File: src/rtl/gray_monitor_pkg.sv
`default_nettype none
// ============================================================================
//  Module      : gray_monitor_pkg
//  Description : Shared definitions for the Gray-code monitor slice.
//                - Default code width, shared with the upstream Gray counter.
//                - Fault cause codes reported on ErrCode.
//                - Monitor state encoding.
//  Revision    : 1.0 - initial release
// ============================================================================
package gray_monitor_pkg;

  // Code width of the upstream Gray counter; the monitor must match it.
  localparam int GRAY_WIDTH = 3;

  // Fault causes, in the order the checks are prioritised.
  typedef enum logic [1:0] {
    ERR_NONE     = 2'b00,
    ERR_MULTIBIT = 2'b01,
    ERR_SEQ      = 2'b10,
    ERR_OVF      = 2'b11
  } err_code_t;

  // SYNC  : first sample after reset/resync, taken without checking.
  // TRACK : every sample is checked against the previous one.
  // FAULT : sticky; only Clear or Reset leave it.
  typedef enum logic [1:0] {
    ST_SYNC  = 2'd0,
    ST_TRACK = 2'd1,
    ST_FAULT = 2'd2
  } state_t;

endpackage : gray_monitor_pkg
`default_nettype wire

File: src/rtl/gray_monitor_if.sv
`default_nettype none
// ============================================================================
//  Module      : gray_monitor_if
//  Description : Bus between the upstream Gray counter side and the monitor.
//                Ports:
//                  Gray      - Gray code from the counter
//                  En        - counter enable (same signal the counter sees)
//                  Overflow  - sticky overflow flag from the counter
//                  Binary    - registered binary decode of last good sample
//                  Valid     - Binary holds a checked sample
//                  WrapCount - saturating count of observed wraps
//                  Error     - sticky fault flag
//                  ErrCode   - fault cause
//                Modports: master drives the counter-side signals, slave is
//                the monitor.
//  Revision    : 1.0 - initial release
// ============================================================================
interface gray_monitor_if #(
  parameter int WIDTH  = 3,
  parameter int WRAP_W = 8
);

  logic [WIDTH-1:0]  Gray;
  logic              En;
  logic              Overflow;
  logic [WIDTH-1:0]  Binary;
  logic              Valid;
  logic [WRAP_W-1:0] WrapCount;
  logic              Error;
  logic [1:0]        ErrCode;

  modport master (
    output Gray,
    output En,
    output Overflow,
    input  Binary,
    input  Valid,
    input  WrapCount,
    input  Error,
    input  ErrCode
  );

  modport slave (
    input  Gray,
    input  En,
    input  Overflow,
    output Binary,
    output Valid,
    output WrapCount,
    output Error,
    output ErrCode
  );

endinterface : gray_monitor_if
`default_nettype wire

File: src/rtl/gray_monitor_gray2bin.sv
`default_nettype none
// ============================================================================
//  Module      : gray_monitor_gray2bin
//  Description : Purely combinational Gray-to-binary decoder.
//                Binary[i] is the XOR of Gray[WIDTH-1:i].
//                Ports:
//                  Gray   - Gray code in
//                  Binary - binary value out
//  Revision    : 1.0 - initial release
// ============================================================================
module gray_monitor_gray2bin
  import gray_monitor_pkg::*;
#(
  parameter int WIDTH = GRAY_WIDTH
) (
  input  wire logic [WIDTH-1:0] Gray,
  output logic      [WIDTH-1:0] Binary
);

  for (genvar i = 0; i < WIDTH; i++) begin : g_bit
    assign Binary[i] = ^Gray[WIDTH-1:i];
  end

endmodule : gray_monitor_gray2bin
`default_nettype wire

File: src/rtl/gray_monitor.sv
`default_nettype none
// ============================================================================
//  Module      : gray_monitor
//  Description : On-chip checker and binary-side consumer of a Gray counter.
//                Decodes each Gray sample, verifies it against the previous
//                sample and the previous enable, counts 7->0 wraps and checks
//                the first wrap against the counter's sticky Overflow flag.
//                Any violation latches a sticky fault with a cause code.
//                Ports:
//                  Clk   - rising-edge clock shared with the counter
//                  Reset - asynchronous active-low reset
//                  Clear - synchronous resync, pulsed with the counter reset
//                  bus   - gray_monitor_if slave (Gray/En/Overflow in,
//                          Binary/Valid/WrapCount/Error/ErrCode out)
//                WIDTH and WRAP_W must match the parameters of the bus.
//  Revision    : 1.0 - initial release
// ============================================================================
module gray_monitor
  import gray_monitor_pkg::*;
#(
  parameter int WIDTH  = GRAY_WIDTH,
  parameter int WRAP_W = 8
) (
  input  wire logic     Clk,
  input  wire logic     Reset,
  input  wire logic     Clear,
  gray_monitor_if.slave bus
);

  localparam logic [WIDTH-1:0]  c_bin_one  = WIDTH'(1);
  localparam logic [WRAP_W-1:0] c_wrap_one = WRAP_W'(1);

  // --------------------------------------------------------------------------
  // State and history registers
  // --------------------------------------------------------------------------
  state_t            r_state;
  logic [WIDTH-1:0]  r_binary;
  logic              r_valid;
  logic [WRAP_W-1:0] r_wrap_cnt;
  logic              r_error;
  err_code_t         r_err_code;
  logic [WIDTH-1:0]  r_prev_gray;
  logic              r_prev_en;
  logic              r_ovf_d;

  // Next-state values
  state_t            w_state_nxt;
  logic [WIDTH-1:0]  w_binary_nxt;
  logic              w_valid_nxt;
  logic [WRAP_W-1:0] w_wrap_nxt;
  logic              w_error_nxt;
  err_code_t         w_err_code_nxt;
  logic              w_hist_upd;

  // --------------------------------------------------------------------------
  // Decoders: current sample and the sample taken at the previous edge
  // --------------------------------------------------------------------------
  logic [WIDTH-1:0] w_cur_bin;
  logic [WIDTH-1:0] w_prev_bin;

  gray_monitor_gray2bin #(.WIDTH(WIDTH)) u_dec_cur (
    .Gray   (bus.Gray),
    .Binary (w_cur_bin)
  );

  gray_monitor_gray2bin #(.WIDTH(WIDTH)) u_dec_prev (
    .Gray   (r_prev_gray),
    .Binary (w_prev_bin)
  );

  // --------------------------------------------------------------------------
  // Check terms
  // --------------------------------------------------------------------------
  logic [WIDTH-1:0] w_gray_diff;
  logic             w_multibit;
  logic [WIDTH-1:0] w_exp_bin;
  logic             w_seq_bad;
  logic             w_wrap;
  logic             w_first_wrap;
  logic             w_ovf_rise;
  logic             w_ovf_fall;
  logic             w_ovf_bad;
  logic             w_wrap_sat;

  assign w_gray_diff = bus.Gray ^ r_prev_gray;
  // Clearing the lowest set bit leaves something only when two or more bits
  // changed.
  assign w_multibit  = |(w_gray_diff & (w_gray_diff - c_bin_one));

  // The counter advanced at the previous edge exactly when En was high there.
  assign w_exp_bin   = r_prev_en ? (w_prev_bin + c_bin_one) : w_prev_bin;
  assign w_seq_bad   = (w_cur_bin != w_exp_bin);

  assign w_wrap       = r_prev_en & (&w_prev_bin);
  // Only the first wrap since resync may (and must) raise the sticky flag.
  assign w_first_wrap = w_wrap & (r_wrap_cnt == '0);
  assign w_ovf_rise   = bus.Overflow & ~r_ovf_d;
  assign w_ovf_fall   = r_ovf_d & ~bus.Overflow;
  // A rise without a first wrap, a first wrap without a rise, or any fall.
  assign w_ovf_bad    = (w_ovf_rise ^ w_first_wrap) | w_ovf_fall;

  assign w_wrap_sat   = &r_wrap_cnt;

  // --------------------------------------------------------------------------
  // Next-state / output logic
  // --------------------------------------------------------------------------
  always_comb begin
    w_state_nxt    = r_state;
    w_binary_nxt   = r_binary;
    w_valid_nxt    = r_valid;
    w_wrap_nxt     = r_wrap_cnt;
    w_error_nxt    = r_error;
    w_err_code_nxt = r_err_code;
    w_hist_upd     = 1'b0;

    case (r_state)
      ST_SYNC: begin
        w_binary_nxt = w_cur_bin;
        w_valid_nxt  = 1'b1;
        w_hist_upd   = 1'b1;
        w_state_nxt  = ST_TRACK;
      end

      ST_TRACK: begin
        w_hist_upd = 1'b1;
        if (w_multibit || w_seq_bad || w_ovf_bad) begin
          // Binary keeps the last good value; the offending sample is dropped.
          w_state_nxt = ST_FAULT;
          w_error_nxt = 1'b1;
          if (w_multibit) begin
            w_err_code_nxt = ERR_MULTIBIT;
          end else if (w_seq_bad) begin
            w_err_code_nxt = ERR_SEQ;
          end else begin
            w_err_code_nxt = ERR_OVF;
          end
        end else begin
          w_binary_nxt = w_cur_bin;
          if (w_wrap && !w_wrap_sat) begin
            w_wrap_nxt = r_wrap_cnt + c_wrap_one;
          end
        end
      end

      ST_FAULT: begin
        // Everything frozen until Clear or Reset.
      end

      default: begin
        w_state_nxt = ST_SYNC;
      end
    endcase
  end

  // --------------------------------------------------------------------------
  // Registers
  // --------------------------------------------------------------------------
  always_ff @(posedge Clk or negedge Reset) begin
    if (!Reset) begin
      r_state     <= ST_SYNC;
      r_binary    <= '0;
      r_valid     <= 1'b0;
      r_wrap_cnt  <= '0;
      r_error     <= 1'b0;
      r_err_code  <= ERR_NONE;
      r_prev_gray <= '0;
      r_prev_en   <= 1'b0;
      r_ovf_d     <= 1'b0;
    end else if (Clear) begin
      // Resync discards all history, matching the counter's own reset.
      r_state     <= ST_SYNC;
      r_binary    <= '0;
      r_valid     <= 1'b0;
      r_wrap_cnt  <= '0;
      r_error     <= 1'b0;
      r_err_code  <= ERR_NONE;
      r_prev_gray <= '0;
      r_prev_en   <= 1'b0;
      r_ovf_d     <= 1'b0;
    end else begin
      r_state    <= w_state_nxt;
      r_binary   <= w_binary_nxt;
      r_valid    <= w_valid_nxt;
      r_wrap_cnt <= w_wrap_nxt;
      r_error    <= w_error_nxt;
      r_err_code <= w_err_code_nxt;
      if (w_hist_upd) begin
        r_prev_gray <= bus.Gray;
        r_prev_en   <= bus.En;
        r_ovf_d     <= bus.Overflow;
      end
    end
  end

  // --------------------------------------------------------------------------
  // Outputs
  // --------------------------------------------------------------------------
  assign bus.Binary    = r_binary;
  assign bus.Valid     = r_valid;
  assign bus.WrapCount = r_wrap_cnt;
  assign bus.Error     = r_error;
  assign bus.ErrCode   = r_err_code;

endmodule : gray_monitor
`default_nettype wire

File: src/flat_wrapper.sv
// flat-port wrapper written by rule: the top's interface ports become plain ports
module gray_monitor_flat import gray_monitor_pkg::*;
#(
  parameter int WIDTH  = GRAY_WIDTH,
  parameter int WRAP_W = 8
)
  (Clk, Reset, Clear, bus_Gray, bus_En, bus_Overflow, bus_Binary, bus_Valid, bus_WrapCount, bus_Error, bus_ErrCode);
  gray_monitor_if #(.WIDTH(WIDTH), .WRAP_W(WRAP_W)) bus_i ();
  input  wire logic Clk;
  input  wire logic Reset;
  input  wire logic Clear;
  input wire logic [$bits(bus_i.Gray)-1:0] bus_Gray;
  input wire logic [$bits(bus_i.En)-1:0] bus_En;
  input wire logic [$bits(bus_i.Overflow)-1:0] bus_Overflow;
  output wire logic [$bits(bus_i.Binary)-1:0] bus_Binary;
  output wire logic [$bits(bus_i.Valid)-1:0] bus_Valid;
  output wire logic [$bits(bus_i.WrapCount)-1:0] bus_WrapCount;
  output wire logic [$bits(bus_i.Error)-1:0] bus_Error;
  output wire logic [$bits(bus_i.ErrCode)-1:0] bus_ErrCode;
  assign bus_i.Gray = bus_Gray;
  assign bus_i.En = bus_En;
  assign bus_i.Overflow = bus_Overflow;
  assign bus_Binary = bus_i.Binary;
  assign bus_Valid = bus_i.Valid;
  assign bus_WrapCount = bus_i.WrapCount;
  assign bus_Error = bus_i.Error;
  assign bus_ErrCode = bus_i.ErrCode;
  gray_monitor #(.WIDTH(WIDTH), .WRAP_W(WRAP_W)) u_core (.Clk(Clk), .Reset(Reset), .Clear(Clear), .bus(bus_i));
endmodule
File: config.mk
export PLATFORM = asap7
export DESIGN_NAME = gray_monitor_flat
export DESIGN_NICKNAME = d
export VERILOG_FILES = /design/src/rtl/gray_monitor_pkg.sv /design/src/rtl/gray_monitor_if.sv /design/src/rtl/gray_monitor_gray2bin.sv /design/src/rtl/gray_monitor.sv /design/src/flat_wrapper.sv
export SDC_FILE = /design/constraint.sdc
export NUM_CORES = 1
export LEC_CHECK = 0
export BUFFER_PORTS_ARGS = -buffer_cell BUFx2_ASAP7_75t_R
export CAP_MARGIN = 20
export CORE_MARGIN = 1
export CORE_UTILIZATION = 44
export CORNER = TC
export DETAILED_ROUTE_END_ITERATION = 7
export PLACE_DENSITY_LB_ADDON = 0.3
export SYNTH_ARGS = -nofsm -noshare
export SYNTH_HDL_FRONTEND = slang
export SYNTH_SLANG_ARGS = --single-unit
File: constraint.sdc
# times in ps, capacitances in fF
create_clock -name Clk -period 300 [get_ports Clk]
set_input_delay 15 -clock Clk [delete_from_list [all_inputs] [get_ports Clk]]
set_output_delay 15 -clock Clk [all_outputs]
set_load 5 [all_outputs]
# After elaboration in Yosys (flattened, before gate mapping)
# Cells that the tools add are included.
# Widths: inputs -> output; s select.
[totals] regBits=22
[classes] bitwise=10 n_addsub=3 muxes=28 n_eq_ne=7 reduce_logical=24
[ops] op="$mux 8" n=4
[ops] op="$mux 3" n=5
[ops] op="$mux 2" n=6
[ops] op="$mux 1" n=11
[ops] op="$reduce_bool 2->1" n=5
[ops] op="$add 8x1->8 const B" n=1
[ops] op="$logic_not 8->1" n=1
[ops] op="$reduce_and 8->1" n=1
[ops] op="$pmux 2 s3" n=1
[ops] op="$pmux 3 s2" n=1
[ops] op="$reduce_and 2->1" n=3
[ops] op="$reduce_and 3->1" n=2
[ops] op="$reduce_xor 3->1" n=2
[ops] op="$and 1x1->1" n=4
[ops] op="$ne 2x2->1 const B" n=2
[ops] op="$reduce_xor 2->1" n=2
[ops] op="$add 3x1->3 const B" n=1
[ops] op="$and 3x3->3" n=1
[ops] op="$ne 3x2->1 const B" n=1
[ops] op="$ne 3x3->1" n=1
[ops] op="$ne 3x3->1 const B" n=1
[ops] op="$reduce_bool 3->1" n=1
[ops] op="$reduce_or 3->1" n=1
[ops] op="$sub 3x1->3 const B" n=1
[ops] op="11 further kinds" n=13

# Logic depth before layout (Yosys ltp)
# Gate-level depths: netlist of run 1.
[depth] ltp_word=10 depth_mapped=8 ltp_nobuf=6

# Modules after synthesis
# From an unflattened synthesis of run 1, not the netlist that was laid out.
[unflattened] cells_unflattened=159 hier_area_um2=21.812
[by_module_without_submodules] module="gray_monitor" area_per_inst_um2=20.995 cells_per_inst=153 n_inst=1
[by_module_without_submodules] module="gray_monitor_gray2bin" area_per_inst_um2=0.408 cells_per_inst=3 n_inst=2

# Worst setup path before layout of run 1
# Ideal clock, no wire load.
[synth_path] path_type="register to register" startpoint="register u_core.r_prev_gray[0]" endpoint="register u_core.r_wrap_cnt[6] (netlist: u_core.bus.WrapCount[6])" t_arrival_ps=290.6 required_ps=280.1 stages_incl_launch_ff=8 slack_ps=-10.5 period_less_slack_ps=310.5 n_path_buf=1 setup_time_ps=19.9 path_cell_list="DFFASRHQNx1 XNOR2x2 XOR2x1 XNOR2x1 OA31x2 BUFx6f NAND3x1 AND3x2"
[synth_between] elab_chain_cells=9 word_cells_on_any_way=19 classes_between="add/sub: 2; eq/ne: 2; mux: 1; bitwise: 6; reduce/logical: 8"
[synth_lines] element="start, declared" line="gray_monitor.sv:42" rtl="logic [WIDTH-1:0] r_prev_gray;"
[synth_lines] element="start signal, assigned" line="gray_monitor.sv:188" rtl="r_prev_gray <= bus.Gray;"
[synth_lines] element="branches (longest 8 deep; another with $add 3x1->3)"
[synth_lines] element="$reduce_and 3->1 (no source line) (*)"
[synth_lines] element="end signal, assigned" line="gray_monitor.sv:184" rtl="r_wrap_cnt <= w_wrap_nxt;"
[synth_lines] element="end, declared" line="gray_monitor.sv:39" rtl="logic [WRAP_W-1:0] r_wrap_cnt;"
# Every way passes the cells marked *.
# A chain may end at the register's enable or synchronous reset.

# Worst setup path after layout of run 1
[layout_path] startpoint="register u_core.r_prev_gray[1]" endpoint="register u_core.r_binary[1] (netlist: u_core.bus.Binary[1])"
[layout_between] elab_chain_cells=9 word_cells_on_any_way=18 classes_between="add/sub: 2; eq/ne: 2; mux: 1; bitwise: 6; reduce/logical: 7"
[layout_lines] element="branches (longest 6 deep; another with $add 3x1->3)"
[layout_lines] element="$logic_or 1x1->1 (*)" line="gray_monitor.sv:126" rtl="if (w_multibit || w_seq_bad || w_ovf_bad) begin"
[layout_lines] element="$ne 3x3->1 (no source line) (*)"
[layout_lines] element="$reduce_and 2->1 (no source line) (*)"
[layout_lines] element="end signal, assigned" line="gray_monitor.sv:182" rtl="r_binary <= w_binary_nxt;"
[layout_lines] element="end, declared" line="gray_monitor.sv:37" rtl="logic [WIDTH-1:0] r_binary;"
# Marks and branches as above.

==> results.toml, run 1 <==
[run_status]
status = "complete, no violations"

[flow_run]
maxCapViolations = 0

[global_route]
grt-ovfl-total = 0
grt_use_total_pct = 6.71
grt_first_pass_wirelength_um = 755
grt_max_degree = 23
grt_pass1_vias = 1699

[placement]
finalWeightedCongestion = 0.498
hpwl_um = 347
numPortBuffers = 22
place_ws_ps = -4.07
dpl_cell_area_um2 = 28.6

[setup_path]
worst-path-max-fanout = 6
crit_path_start_kind = "register"
critical_path.endpoint_type = "register"
cp_data_arrival_time_ps = 332
ff2ff_path_depth = 7
critPathKind = "register to register"
cp.required_ps = 337

[sta]
finalHoldViolations = 0
fin_crit_ps = 295
max_slew_margin_pct = 67.9
fin_crit_sh_pct = 98.5
grt_setup_unrepaired = "yes"
holdWs_ps = 1.79
maxSlewViolCount = 0
worst_slew_pin_slew_ps = 103
fmax_ghz = 3.39
skew_ps = 6.50
setup_viol = 0
finalSetupTns_ps = 0
timing.final.ws_setup_ps = 4.62

[final_layout]
fin_area_um2 = 30.1
most-common-layout-cells = "BUFx2, INVx1, DFFASRHQNx1, TIEHIx1, BUFx3"
diodes = 0
final_common_cell = "BUFx2"
area_growth_pct = 28.1
drive_above_1_share_pct = 42.9
nets = 254
fin_util_pct = 59.2

[routing]
drtIter0Drc = 29
wl_m2_um = 182
num_vias = 1823
first_pass_iters = 2
drc = 0
vias_per_cell = 6.14
routed_wl_um = 461
wl_m3_um = 238
wl_m4_um = 31
wl_per_cell_um = 1.55
ant_nets = 0

[synth]
ys_ff_latch = 22
ys.flop_type = "DFFASRHQNx1"
syn_inst = 178
yosysWarnings = 1
ys_seq_area_share_pct = 35.5
postSynthAreaPerCell_um2 = 0.132
synth_area_um2 = 23.5
ys_types = 36
ys_async_sr_fraction_pct = 100

[die]
io_pins = 23
coreArea_um2 = 50.8
die_x_um = 9.30
dieArea_um2 = 86.6
row_count = 26
start_util_pct = 46.2
die_h_um = 9.30

[power]
power_leakage_nw = 23.4
p_per_area_nw_per_um2 = 9350
ir_worst_vdd_mv = 2.29

[cts]
htreeDepth = 1
cts_buffers = 3
cts_tree = "done"
insertion_delay_ps = 51
cts.sinks = 22
clk_pin_slew_worst_paths_ps = 44
clk_path_buf_depth = 2
root_buffer = "BUFx2"

[min_path]
min_path_type = "input port to asynchronous set/reset pin"
## kinds of logic after synthesis
family / count (synthesis) / synth area share [%]
flops: 22 / 35.5
compound gates: 38 / 19.1
fa+ha+maj: 1 / 0.559
simple gates: 71 / 29.1
buf+inv: 35 / 8.51
xor+xnor: 10 / 7.02
other cells: 1 / 0.186
## Yosys cell counts, drive strengths merged (3+ instances only)
master     count  area share [%]
AND2           9             3.4
AND3          14             5.3
AND4           7             3.4
AND5           3             1.5
AO21          14             5.2
AO221          3             1.9
BUF           10             3.9
DFFASRHQN     22              36
INV           25             4.7
NAND2         16             6.0
NOR2           5             1.9
OA21           5             2.2
OA211          8             4.0
OR2            4             1.5
OR3            5             1.9
OR4            4             1.8
XNOR2          8             5.6
## metal layers
layer	part of all wire, %	GRT usage [%]
M7	0	0
M5	1.7	1.57
M3	52	14.1
M4	6.7	1.31
M6	0	0
M2	39	15.4
## per-stage QoR
stage               std cells  total power [mW]
CTS                       293             0.280
global placement          281             0.237
floorplan                 199             0.208
detailed placement        281             0.238
global route              297             0.292
finish                    297             0.281
## where the power goes
part	internal (mW)	total [mW]	switching (mW)
combinational	0.0740	0.158	0.0842
clock	0.0118	0.0409	0.0291
sequential	0.0745	0.0820	0.00748
## state kept, by name (all words and copies together), names as in the netlist
| name | count |
|---|---|
| u_core.bus.Valid | 1 |
| u_core.bus.ErrCode | 2 |
| u_core.bus.Binary | 3 |
| u_core.r_ovf_d | 1 |
| u_core.r_state | 2 |
| u_core.r_prev_en | 1 |
| u_core.r_prev_gray | 3 |
| u_core.bus.WrapCount | 8 |
| u_core.bus.Error | 1 |
## worst paths after layout
path	from	endpoint	slack [ps]
setup / recovery	u_core.r_prev_gray[1]	u_core.bus.Binary[1]	5
hold / removal	Reset	u_core.bus.WrapCount[3]	2
setup reg to reg	u_core.r_prev_gray[1]	u_core.bus.Binary[1]	5
hold reg to reg	u_core.bus.ErrCode[0]	u_core.bus.ErrCode[0]	70
max in group asynchronous	Reset	u_core.r_prev_gray[0]	268
min in group Clk	bus_Gray[2]	u_core.bus.Binary[2]	7
## layout make-up
type / count / area (µm²)
tap: 52 / 1.52
clock inverter: 1 / 0.0729
inverter: 25 / 1.09
fill: 266 / 20.7
clock buffer: 3 / 0.219
multi-input combinational: 120 / 13.6
tie: 22 / 0.962
sequential: 22 / 8.34
timing repair buffer: 52 / 4.30
## worst max-delay path, cell delays in order (launching register included)
cell and delay (ps):
DFFASRHQNx1 87, BUFx3 30, XNOR2x2 32, XNOR2x1 22
OA31x2 32, BUFx3 24, AND2x2 26, AO211x2 29
## repair_timing
action	4_1_cts	5_1_grt
gates cloned	0	0
endpoints found under the setup margin	2	4
pin swaps	3	6
gates resized for setup	1	0
endpoints found under the hold margin	28	0
hold buffers	7	0
setup buffers	1	4
Note: power is estimated with default switching activity, not from simulation.
==> inputs of run 2 (changes only) <==
- MAX_ROUTING_LAYER: default -> M5
==> run 2 against run 1 <==
- register-to-register slack got worse by 4 ps
- via count shrank 1.1%
- clock power is essentially flat
- worst setup slack worse by 4.3 ps
- largest power group unchanged
- non-clock buffer count decreased by 4
==> results.toml, run 2 (synthesis results as in run 1) <==
[cts]
cts_tree = "done"
insertion_delay_ps = 50
htreeDepth = 1
cts_buffers = 3
root_buffer = "BUFx2"
clk_pin_slew_worst_paths_ps = 43
clk_path_buf_depth = 2
cts.sinks = 22

[sta]
skew_ps = 5.52
fin_crit_ps = 300
fmax_ghz = 3.34
setup_viol = 0
finalHoldViolations = 0
grt_setup_unrepaired = "yes"
maxSlewViolCount = 0
fin_crit_sh_pct = 99.9
finalSetupTns_ps = 0
holdWs_ps = 3.62
worst_slew_pin_slew_ps = 100
max_slew_margin_pct = 68.7

[routing]
first_pass_iters = 2
ant_nets = 0
vias_per_cell = 6.15
num_vias = 1803
routed_wl_um = 461
drc = 0
wl_per_cell_um = 1.57
drtIter0Drc = 47

[setup_path]
crit_path_start_kind = "register"
cp.required_ps = 334
critical_path.endpoint_type = "register"
cp_data_arrival_time_ps = 333
path_cells = "OR5x1 -> OR4x1 -> AND5x2 -> AND5x2 -> NAND3x2 -> AND3x2"
critPathTopFamily = "simple AND/OR/NAND/NOR gates"
crit_slowest_cell = "DFFASRHQNx1"
crit_top_cell = "AND5x2"
slowest_delay_ps = 79
worst-path-max-fanout = 6
critPathKind = "register to register"
cp_num_buf_inv = 0

[global_route]
grt_first_pass_wirelength_um = 771
grt_max_degree = 23
grt_use_total_pct = 8.81
grt-ovfl-total = 0
grt_pass1_vias = 1707

[power]
switchingPower_uw = 120
ir_worst_vdd_mv = 2.48
switching_share_pct = 42.9
p_clk_share_pct = 14.5
p_int_uw = 160
p_per_area_nw_per_um2 = 9410
p_seq_share_pct = 28.9
combPwrFrac_pct = 56.6
power_leakage_nw = 22.6

[die]
start_util_pct = 46.2
die_x_um = 9.30
die_h_um = 9.30
coreArea_um2 = 50.8
row_count = 26
dieArea_um2 = 86.6
io_pins = 23

[final_layout]
largest_reg_flops = 8
area_growth_pct = 26.6
drive_above_1_share_pct = 41.9
seq_area_um2 = 8.34
instances_no_fill = 293
fin_area_um2 = 29.7
final_common_cell = "BUFx2"
nets = 250
multiInputGateArea_um2 = 13.6
diodes = 0
n_fill_cell = 284
most-common-layout-cells = "BUFx2, INVx1, DFFASRHQNx1, TIEHIx1"

[run_status]
status = "complete, no violations"

[flow_run]
maxCapViolations = 0

[placement]
hpwl_um = 349
numPortBuffers = 22
place_inst = 281
finalWeightedCongestion = 0.548
dpl_cell_area_um2 = 28.6

[min_path]
min_path_type = "input port to asynchronous set/reset pin"
-- run 2: final cells by class --
class                   count  area share [%]
clock buffers               3           0.736
clock inverters             1           0.245
repair buffers             48            13.3
tie cells                  22            3.24
multi-input cells         120            45.7
well taps                  52            5.10
inverters                  25            3.68
flip-flops and latches     22            28.1
-- run 2: final timing paths --
kind                       slack, ps                      end  depth (start not counted)                    start
setup reg to reg                 0.3  u_core.bus.WrapCount[6]                          6  u_core.bus.WrapCount[2]
min in group Clk                   6         u_core.r_prev_en                          3                   bus_En
setup / recovery                 0.3  u_core.bus.WrapCount[6]                          6  u_core.bus.WrapCount[2]
hold reg to reg                   68         u_core.bus.Error                          2         u_core.bus.Error
hold / removal                     4        u_core.r_state[0]                          3                    Reset
max in group asynchronous        266  u_core.bus.WrapCount[7]                          3                    Reset
-- run 2: power by group through the flow --
| stage | combinational, mW | sequential [mW] | clock, mW |
|---|---|---|---|
| floorplan | 0.123 | 0.0847 | 0 |
| global placement | 0.153 | 0.0842 | 0 |
| detailed placement | 0.153 | 0.0843 | 0 |
| CTS | 0.156 | 0.0823 | 0.0423 |
| global route | 0.165 | 0.0819 | 0.0438 |
| finish | 0.158 | 0.0810 | 0.0406 |
-- run 2: per-stage QoR --
step | utilization [%] | setup WS, ps | power [mW]
2_1_floorplan | - | -6.87 | 0.208
3_3_place_gp | 56.3 | 1.78 | 0.237
3_5_place_dp | 56.3 | -5.93 | 0.238
4_1_cts | 58.2 | 1.06 | 0.280
5_1_grt | 58.5 | -4.96 | 0.291
6_report | 58.5 | 0.345 | 0.280
-- run 2: worst min-delay path: cells and delay by family --
kind	cells	cell delay (ps)
buf+inv	3	80
-- run 2: routing by layer --
metal / wire length, µm / track usage (%) / up-vias
M1: - / - / 711
M2: 184 / 15.8 / 1003
M3: 236 / 14.2 / 77
M4: 33 / 1.17 / 12
M5: 7 / 1.47 / 0
M6: 0 / - / 0
M7: 0 / - / -
-- run 2: repair_timing --
action / CTS / global route
gates resized for setup: 1 / 0
gates cloned: 0 / 0
hold buffers: 7 / 0
hold endpoints to repair: 28 / 0
pin swaps: 4 / 2
endpoints found under the setup margin: 3 / 6
setup buffers: 0 / 1
